**src/rtl/fig_04b_rom_fetch_arbiter_pkg.sv**
```systemverilog
// ---------------------------------------------------------------------------
// fig_04b_rom_fetch_arbiter_pkg
// Shared definitions for the GSU ROM fetch arbiter. It holds the FSM state
// codes, the grant codes, the default ROM wait-state count, and a small
// helper that picks the alternate requester.
// ---------------------------------------------------------------------------
package fig_04b_rom_fetch_arbiter_pkg;

  typedef enum logic [1:0] {
    ST_IDLE   = 2'd0,
    ST_ACCESS = 2'd1,
    ST_DONE   = 2'd2
  } state_t;

  typedef enum logic {
    GNT_INSTR = 1'b0,
    GNT_DATA  = 1'b1
  } grant_t;

  localparam int DEFAULT_WAIT_CYCLES = 3;

  function automatic grant_t other_grant(input grant_t g);
    return (g == GNT_INSTR) ? GNT_DATA : GNT_INSTR;
  endfunction

endpackage

```
**src/rtl/fig_04b_rom_fetch_arbiter_rom_wait_counter.sv**
```systemverilog
// ---------------------------------------------------------------------------
// rom_wait_counter
// Down-counter that times one ROM access. A load presets the count. While
// enabled, the count decrements until it reaches zero, then holds there.
// Ports:
//   clk          in  clock
//   rst          in  synchronous active-high reset
//   i_load       in  preset the count to i_load_value
//   i_load_value in  preset value
//   i_enable     in  decrement while non-zero
//   o_zero       out count is zero
// ---------------------------------------------------------------------------
module rom_wait_counter #(
  parameter int CNT_W = 4
) (
  input  logic             clk,
  input  logic             rst,
  input  logic             i_load,
  input  logic [CNT_W-1:0] i_load_value,
  input  logic             i_enable,
  output logic             o_zero
);

  logic [CNT_W-1:0] r_cnt;

  always_ff @(posedge clk) begin
    if (rst) begin
      r_cnt <= '0;
    end else if (i_load) begin
      r_cnt <= i_load_value;
    end else if (i_enable && (r_cnt != '0)) begin
      r_cnt <= r_cnt - 1'b1;
    end
  end

  assign o_zero = (r_cnt == '0);

endmodule

```
**src/rtl/fig_04b_rom_fetch_arbiter.sv**
```systemverilog
// ---------------------------------------------------------------------------
// fig_04b_rom_fetch_arbiter
// Arbiter and sequencer for the GSU side of the game-pak ROM bus. Two
// requesters compete for the bus: the instruction-cache fill (fetch_req,
// pbr/pc) and the ROM-buffer data load (data_req, data_bank/data_addr).
// Each grant drives {bank,addr} with rom_oe high for WAIT_CYCLES cycles and
// samples rom_data_in on the last one. The byte is returned with a
// one-cycle strobe, romrdy or data_rdy, on the following cycle.
// Ties alternate with the previous grant, so neither requester starves.
// Nothing is granted while ron is low, and ron falling during an access
// aborts it.
//
// Optional feature: macro SEQ_FETCH_EN (page-mode instruction fetch). An
// instruction fetch at last+1 in the same bank, following a completed
// instruction fetch, uses one fewer ROM cycle.
//
// Ports: clk, rst (sync, active-high), ron, fetch_req/pbr/pc ->
// romrdy/instr_data, data_req/data_bank/data_addr -> data_rdy/data_out,
// rom_addr/rom_oe/rom_data_in (ROM bus), busy (FSM not idle).
// ---------------------------------------------------------------------------
module fig_04b_rom_fetch_arbiter
  import fig_04b_rom_fetch_arbiter_pkg::*;
#(
  parameter int WAIT_CYCLES = DEFAULT_WAIT_CYCLES,
  parameter int CNT_W       = 4
) (
  input  logic        clk,
  input  logic        rst,
  input  logic        ron,
  input  logic        fetch_req,
  input  logic [7:0]  pbr,
  input  logic [15:0] pc,
  output logic        romrdy,
  output logic [7:0]  instr_data,
  input  logic        data_req,
  input  logic [7:0]  data_bank,
  input  logic [15:0] data_addr,
  output logic        data_rdy,
  output logic [7:0]  data_out,
  output logic [23:0] rom_addr,
  output logic        rom_oe,
  input  logic [7:0]  rom_data_in,
  output logic        busy
);

  localparam logic [CNT_W-1:0] LOAD_FULL = CNT_W'(WAIT_CYCLES - 1);

  state_t           r_state;
  grant_t           r_grant;
  grant_t           r_last_grant;
  logic             r_romrdy;
  logic             r_data_rdy;
  logic [7:0]       r_instr_data;
  logic [7:0]       r_data_out;
  logic [23:0]      r_rom_addr;
  logic             r_rom_oe;

  logic             w_pick_valid;
  grant_t           w_pick;
  logic             w_load;
  logic [CNT_W-1:0] w_load_value;
  logic             w_zero;

  // Arbitration. A lone requester wins outright. A tie goes to whichever
  // requester was not granted last.
  always_comb begin
    w_pick_valid = 1'b0;
    w_pick       = GNT_INSTR;
    if (ron) begin
      if (fetch_req && data_req) begin
        w_pick_valid = 1'b1;
        w_pick       = other_grant(r_last_grant);
      end else if (fetch_req) begin
        w_pick_valid = 1'b1;
        w_pick       = GNT_INSTR;
      end else if (data_req) begin
        w_pick_valid = 1'b1;
        w_pick       = GNT_DATA;
      end
    end
  end

  assign w_load = (r_state == ST_IDLE) && w_pick_valid;

`ifdef SEQ_FETCH_EN
  // Page-mode tracker: the address of the last completed instruction
  // access. Any data grant or loss of the bus breaks the sequence.
  localparam logic [CNT_W-1:0] LOAD_SEQ =
    (WAIT_CYCLES >= 2) ? CNT_W'(WAIT_CYCLES - 2) : '0;

  logic        r_seq_valid;
  logic [23:0] r_seq_addr;
  logic [16:0] w_seq_pc_next;
  logic        w_seq_hit;

  // Computed 17 bits wide so that pc=FFFF never matches a wrapped 0000.
  assign w_seq_pc_next = {1'b0, r_seq_addr[15:0]} + 17'd1;
  assign w_seq_hit     = r_seq_valid && (w_pick == GNT_INSTR) &&
                         (pbr == r_seq_addr[23:16]) &&
                         ({1'b0, pc} == w_seq_pc_next);

  always_ff @(posedge clk) begin
    if (rst || !ron) begin
      r_seq_valid <= 1'b0;
      r_seq_addr  <= '0;
    end else if (w_load && (w_pick == GNT_DATA)) begin
      r_seq_valid <= 1'b0;
    end else if ((r_state == ST_ACCESS) && w_zero && (r_grant == GNT_INSTR)) begin
      r_seq_valid <= 1'b1;
      r_seq_addr  <= r_rom_addr;
    end
  end

  assign w_load_value = w_seq_hit ? LOAD_SEQ : LOAD_FULL;
`else
  assign w_load_value = LOAD_FULL;
`endif

  rom_wait_counter #(
    .CNT_W(CNT_W)
  ) u_wait (
    .clk          (clk),
    .rst          (rst),
    .i_load       (w_load),
    .i_load_value (w_load_value),
    .i_enable     (r_state == ST_ACCESS),
    .o_zero       (w_zero)
  );

  always_ff @(posedge clk) begin
    if (rst) begin
      r_state      <= ST_IDLE;
      r_grant      <= GNT_INSTR;
      r_last_grant <= GNT_INSTR;
      r_romrdy     <= 1'b0;
      r_data_rdy   <= 1'b0;
      r_instr_data <= '0;
      r_data_out   <= '0;
      r_rom_addr   <= '0;
      r_rom_oe     <= 1'b0;
    end else begin
      r_romrdy   <= 1'b0;
      r_data_rdy <= 1'b0;
      case (r_state)
        ST_IDLE: begin
          if (w_load) begin
            r_state    <= ST_ACCESS;
            r_grant    <= w_pick;
            r_rom_oe   <= 1'b1;
            r_rom_addr <= (w_pick == GNT_DATA) ? {data_bank, data_addr} : {pbr, pc};
          end
        end
        ST_ACCESS: begin
          if (!ron) begin
            // Abort: the bus is lost. The request stays pending, and
            // last_grant is left alone so the retry wins the same way.
            r_state  <= ST_IDLE;
            r_rom_oe <= 1'b0;
          end else if (w_zero) begin
            r_state      <= ST_DONE;
            r_rom_oe     <= 1'b0;
            r_last_grant <= r_grant;
            // A requester that gave up mid-access gets neither the byte nor
            // the strobe. Its output register keeps the previous value.
            if (r_grant == GNT_INSTR) begin
              if (fetch_req) begin
                r_instr_data <= rom_data_in;
                r_romrdy     <= 1'b1;
              end
            end else begin
              if (data_req) begin
                r_data_out <= rom_data_in;
                r_data_rdy <= 1'b1;
              end
            end
          end
        end
        ST_DONE: begin
          r_state <= ST_IDLE;
        end
        default: begin
          r_state <= ST_IDLE;
        end
      endcase
    end
  end

  assign romrdy     = r_romrdy;
  assign data_rdy   = r_data_rdy;
  assign instr_data = r_instr_data;
  assign data_out   = r_data_out;
  assign rom_addr   = r_rom_addr;
  assign rom_oe     = r_rom_oe;
  assign busy       = (r_state != ST_IDLE);

endmodule
```
**config.mk**
```make
export PLATFORM = asap7
export DESIGN_NAME = fig_04b_rom_fetch_arbiter
export DESIGN_NICKNAME = d
export VERILOG_FILES = /design/src/rtl/fig_04b_rom_fetch_arbiter_pkg.sv /design/src/rtl/fig_04b_rom_fetch_arbiter_rom_wait_counter.sv /design/src/rtl/fig_04b_rom_fetch_arbiter.sv
export SDC_FILE = /design/constraint.sdc
export NUM_CORES = 1
export LEC_CHECK = 0
export ABC_AREA = 1
export BUFFER_PORTS_ARGS = -buffer_cell BUFx4_ASAP7_75t_R
export CORE_AREA = 3 3 12.4 12.6
export CORNER = BC
export CTS_CLUSTER_SIZE = 28
export DETAILED_ROUTE_END_ITERATION = 12
export DIE_AREA = 0 0 15.4 15.6
export GPL_TIMING_DRIVEN = 0
export PLACE_DENSITY = 0.89
export SETUP_SLACK_MARGIN = 50.0
export SKIP_CTS_REPAIR_TIMING = 1
export SLEW_MARGIN = 15
export SYNTH_ARGS = -nofsm -noshare
export SYNTH_HDL_FRONTEND = slang
export SYNTH_SLANG_ARGS = --single-unit
```
**constraint.sdc**
```tcl
# times in ps, capacitances in fF
create_clock -name clk -period 235 [get_ports clk]
set_clock_uncertainty 15 [all_clocks]
set_input_delay 11.75 -clock clk [delete_from_list [all_inputs] [get_ports clk]]
set_output_delay 11.75 -clock clk [all_outputs]
set_load 1 [all_outputs]
```
==> impl_metrics.toml, run 1 <==
[logic_synthesis]
synth_warnings = 1
syn-cell-area_um2 = 43.2
synth_largest_area_cell = "DFFHQNx1"
syn_nets = 422
synth.distinct_cells = 25
synth-async-reset-ratio_pct = 0
ys_ff_latch = 51
syn_area_per_cell_um2 = 0.120
syn-instance-count = 361
yosysMostFrequentCell = "INVx1"
yosysTopAreaCellShare_pct = 34.4
yosysSeqAreaShare_pct = 34.4
yosys-top-cells-area = "DFFHQNx1, OAI21x1, NAND2x1"
ys_top_cells_by_count = "INVx1, DFFHQNx1, NAND2x1"
synthFlopType = "DFFHQNx1"

[route]
m3_length_um = 554
wl_per_cell_um = 1.88
vias = 3786
m4RoutedLength_um = 160
drc = 0
dr.first_iter.drc_count = 37
ant_nets = 0
routed_via_density = 5.70
first_pass_iters = 4
wl_m2_um = 460
wirelength_mm = 1.25

[die]
dieArea_um2 = 240
io_pins = 105
fp.dieW_um = 15.4
fp.coreArea_um2 = 85.8
die_h_um = 15.6
num_rows = 34
start_util_pct = 50.4

[clocking]
clock_latency_ps = 42
htree_levels = 2
clock-root-buffer = "BUFx2"
numCtsBuffers = 5
cts_tree = "done"
clk_pin_slew_ps = 35
cts_buffer_depth = 2
clock-sinks = 51

[flow_run]
cap_violations = 0

[timing]
tns_ps = 0
fin_crit_ps = 183
finalSetupViolCount = 0
slew_headroom_pct = 73.2
whs_ps = -15.6
rsz0062_at_grt = "true"
period_share_pct = 77.9
tightest_slew_ps = 85.9
max_freq_mhz = 5460
final-hold-violation-count = 8
slew_violations = 0

[setup_path]
r2r_end = "instr_data[7]"
crit_buf_inv = 2
crit_type = "reg -> reg"
reg2regPathDepth = 7
worstSetupEndpoint = "instr_data[7]"
max_stage_delay_ps = 56
path_cells = "INVx2 > NAND2x2 > NOR2x2 > NAND3x2 > BUFx6f > AND2x2 > NOR2x2"
cp.depth = 7
start_kind = "flip-flop"
required_ps = 254
arrival_ps = 202
cpMostUsedCell = "NOR2x2"
r2r-start = "r_state[0]"
rrSetupSlack_ps = 52
critPathCaptureType = "flip-flop"
slowest_stage = "DFFHQNx2"
path_delay_family = "simple AND/OR/NAND/NOR gates"
critPathLaunch = "r_state[0]"
cp_max_fo = 10

[placement]
dp_hpwl_um = 895
gp_congestion = 0.531
portBuffers = 103

[global_routing]
grt_first_pass_wirelength_mm = 1.64
overflow = 0
grt_start_max_net_pins = 16
grt_pass1_vias = 3110
grtUsageTotal_pct = 5.26

[finish]
final_util_pct = 77.1
antenna_cells = 0
drive_gt1_share_pct = 53.0
area_growth_pct = 53.0
finalNetCount = 657

[status]
violations = "hold timing"
outcome = "complete, but fails checks"

[power_and_ir_drop]
p_per_area_nw_per_um2 = 12100
ir_worst_vdd_mv = 7.29
leakage_nw = 42.7

[min_path]
hold_class = "in -> reg"
hold_depth = 5
==> logic make-up after synthesis <==
| kind of cell | count (synthesis) | synth area share, % |
|---|---|---|
| flip-flops | 51 | 34.4 |
| AO/OA/AOI/OAI | 86 | 22.3 |
| buffers and inverters | 96 | 13.0 |
| AND/OR/NAND/NOR | 128 | 30.4 |
==> worst register-to-register path, stage by stage (launching register included) <==
cell	delay, ps
DFFHQNx2	56
INVx2	13
NAND2x2	13
NOR2x2	14
NAND3x2	14
BUFx6f	23
AND2x2	19
NOR2x2	7
==> cell usage in the layout, fill, tap and decap left out, types with 2 or more instances in the layout <==
cell / instances
AND2x2: 12
AND3x1: 3
AO21x1: 4
AOI21x1: 11
BUFx12f: 3
BUFx2: 124
BUFx3: 17
BUFx4: 103
BUFx6f: 3
DFFHQNx1: 49
DFFHQNx2: 2
INVx1: 75
INVx2: 2
NAND2x1: 44
NAND2x2: 15
NAND3x1: 8
NOR2x1: 38
NOR2x2: 5
OA21x2: 25
OAI21x1: 44
==> how the worst min path moves through the flow <==
stage          slack [ps]     startpoint      endpoint
2_1_floorplan          -3       data_req      data_rdy
3_3_place_gp           15            rst        romrdy
3_5_place_dp           16            rst        romrdy
4_1_cts               -32            rst        romrdy
5_1_grt               -15  data_addr[14]  rom_addr[14]
6_report              -16   data_bank[0]  rom_addr[16]
==> stage by stage <==
step / instances / cell area (um^2) / setup WS [ps] / power [mW]
after CTS: 539 / 56.6 / 39.7 / 0.754
after floorplan: 361 / 43.2 / 51.0 / 0.492
after detailed placement: 532 / 55.7 / 41.5 / 0.566
after global routing: 664 / 66.1 / 46.6 / 0.824
after global placement: 532 / 55.7 / 41.7 / 0.565
final: 664 / 66.1 / 52.0 / 0.802
==> layer usage <==
| layer | vias to the layer above | GRT usage, % | share of wire [%] |
|---|---|---|---|
| M1 | 1557 | - | - |
| M2 | 1971 | 10.8 | 37 |
| M3 | 207 | 8.76 | 44 |
| M4 | 51 | 4.26 | 13 |
| M5 | 0 | 2.31 | 6.1 |
| M6 | 0 | 0 | 0 |
| M7 | - | 0 | 0 |
==> state kept, by name (all words and copies together) (netlist names) <==
name          cells
data_out          8
r_last_grant      1
rom_oe            1
r_state           2
instr_data        8
r_grant           1
u_wait.r_cnt      4
rom_addr         24
data_rdy          1
romrdy            1
==> cell type report <==
class | instances | area [um^2]
Multi-Input combinational cell | 214 | 22.9
Fill cell | 373 | 19.6
Inverter | 78 | 3.48
Timing Repair Buffer | 228 | 19.8
Clock buffer | 6 | 0.802
Buffer | 18 | 2.20
Clock inverter | 1 | 0.0729
Tap cell | 68 | 1.98
Sequential cell | 51 | 14.9
==> power breakdown <==
group	internal (mW)	total [mW]	switching, mW
logic	0.136	0.250	0.114
registers	0.347	0.354	0.00665
clock network	0.0886	0.198	0.109
(Power assumes the default switching activity.)
==> inputs of run 2 (changes only) <==
- ABC_AREA: 1 -> 0
- CORE_AREA: 3 3 12.4 12.6 -> 3 3 11.9 12.1
- DIE_AREA: 0 0 15.4 15.6 -> 0 0 14.9 15.1
- PLACE_DENSITY: 0.89 -> 0.87
- clock period: 235 -> 159 ps (I/O delays scaled with it)
==> run 2 against run 1 <==
  * Synthesized area fell by 21%
  * Combinational power rose by 33%
  * Critical path depth fell by 3
  * Global-route usage rose by 0.15 points
  * Sequential share of layout area rose by 2.2 points
  * First-iteration DRC count rose by 120%
  * Worst hold slack improved by 17 ps
  * The flow finishes with violations (setup timing)
  * Non-clock buffer count rose by 6
  * Count of clock-buffer cells in the layout rose by 1
==> impl_metrics.toml, run 2 <==
[status]
outcome = "complete, but fails checks"
violations = "setup timing"

[timing]
slew_violations = 0
final-hold-violation-count = 0
slew_headroom_pct = 85.7
tightest_slew_ps = 45.7
fin_ws_ps = -32.5
period_share_pct = 120
fin_crit_ps = 192
finalSetupViolCount = 47
max_freq_mhz = 5220
tns_ps = -680
whs_ps = 1.33
rsz0062_at_grt = "true"

[finish]
drive_gt1_share_pct = 68.8
antenna_cells = 0
fillers = 308
final_cell_mix = "BUFx2, BUFx4, DFFHQNx1"
final_common_cell = "BUFx2"
finalInstanceArea_um2 = 60.2
area_growth_pct = 75.6
finalNetCount = 567
largest_reg_flops = 24

[die]
dieArea_um2 = 225
die_h_um = 15.1
num_rows = 32
io_pins = 105
start_util_pct = 44.8
fp.coreArea_um2 = 76.5
fp.dieW_um = 14.9

[logic_synthesis]
syn_nets = 326
synthFlopType = "DFFHQNx1"
yosys-top-cells-area = "DFFHQNx1, OA211x2, AO22x1"
syn-cell-area_um2 = 34.3
synth.distinct_cells = 25
synth-async-reset-ratio_pct = 0
yosysSeqAreaShare_pct = 43.4
syn_area_per_cell_um2 = 0.129
ys_ff_latch = 51
synth_warnings = 1
synth_largest_area_cell = "DFFHQNx1"
syn-instance-count = 265
yosysTopAreaCellShare_pct = 43.4
yosysMostFrequentCell = "INVx1"
ys_top_cells_by_count = "INVx1, DFFHQNx1, OA211x2"

[power_and_ir_drop]
power_mw = 1.11
ir_worst_vdd_mv = 6.10
leakage_nw = 43.0
p_per_area_nw_per_um2 = 18500

[clocking]
clock-root-buffer = "BUFx2"
numCtsBuffers = 5
clock_latency_ps = 43
clk_pin_slew_ps = 34
cts_tree = "done"
cts_buffer_depth = 2
clock-sinks = 51
htree_levels = 2

[placement]
dp_hpwl_um = 846
post-place-ws_ps = -42.9
gp_congestion = 0.550
dpl-instance-area_um2 = 48.0
portBuffers = 104

[min_path]
hold_class = "in -> reg"

[route]
first_pass_iters = 4
vias = 3680
wl_per_cell_um = 2.42
wirelength_mm = 1.38
routed_via_density = 6.46
dr.first_iter.drc_count = 80
drc = 0
ant_nets = 0

[setup_path]
r2r_end = "instr_data[1]"
required_ps = 179
start_kind = "flip-flop"
critPathLaunch = "u_wait.r_cnt[2]"
arrival_ps = 211
crit_type = "reg -> reg"
rrSetupSlack_ps = -33
reg2regPathDepth = 4
cp_max_fo = 8
critPathCaptureType = "flip-flop"
r2r-start = "u_wait.r_cnt[2]"
worstSetupEndpoint = "instr_data[1]"

[global_routing]
grt_start_max_net_pins = 15
overflow = 0
grt_pass1_vias = 2754
grt_first_pass_wirelength_mm = 1.53
grtUsageTotal_pct = 5.41

[flow_run]
cap_violations = 0
run 2: cell families after synthesis:
kind of cell / after synthesis / synth area share [%]
simple gates: 36 / 10.6
compound gates: 107 / 34.9
flops: 51 / 43.4
buf+inv: 71 / 11.1
run 2: metal layers:
metal  GRT usage, %  wire, um  up-vias
M1                -         -     1403
M2             11.2       494     1918
M3             7.86       597      309
M4             5.65       219       50
M5             2.34        72        0
M6                0         0        0
M7                0         0        -
run 2: worst min-delay path by stage:
stage                 startpoint      endpoint  slack (ps)  cells after the start
global route        data_bank[4]  rom_addr[20]        0.06                      4
global placement             rst    r_state[0]           8                      2
CTS                          rst    r_state[0]         -38                      2
floorplan                    rst    r_state[0]         -12                      1
finish                  data_req      data_rdy           1                      4
detailed placement           rst    r_state[0]           9                      2
run 2: power breakdown:
part	leakage (nW)	total, mW	internal, mW	switching (mW)
Sequential	8.35	0.521	0.513	0.00820
Clock	0.533	0.259	0.101	0.158
Combinational	34.1	0.332	0.209	0.123
Total	43.0	1.11	0.823	0.289
run 2: through the flow:
stage,util [%],cells
global placement,62.8,433
detailed placement,62.8,433
floorplan,-,265
finish,78.7,570
CTS,63.7,440
global route,78.7,570
run 2: area by class of cell:
| class | count | area [um^2] | area share (%) |
|---|---|---|---|
| buffer | 18 | 2.00 | 3.32 |
| clock buffer | 7 | 0.714 | 1.19 |
| inverter | 53 | 2.41 | 4.00 |
| multi-input combinational | 143 | 17.0 | 28.2 |
| sequential | 51 | 14.9 | 24.7 |
| tap | 64 | 1.87 | 3.10 |
| timing repair buffer | 234 | 21.4 | 35.5 |
run 2: critical path, cell delays in order, from the launching register on:
cell,delay (ps)
DFFHQNx1,48
AND4x2,34
AND5x2,39
OR2x4,27
OA211x2,20
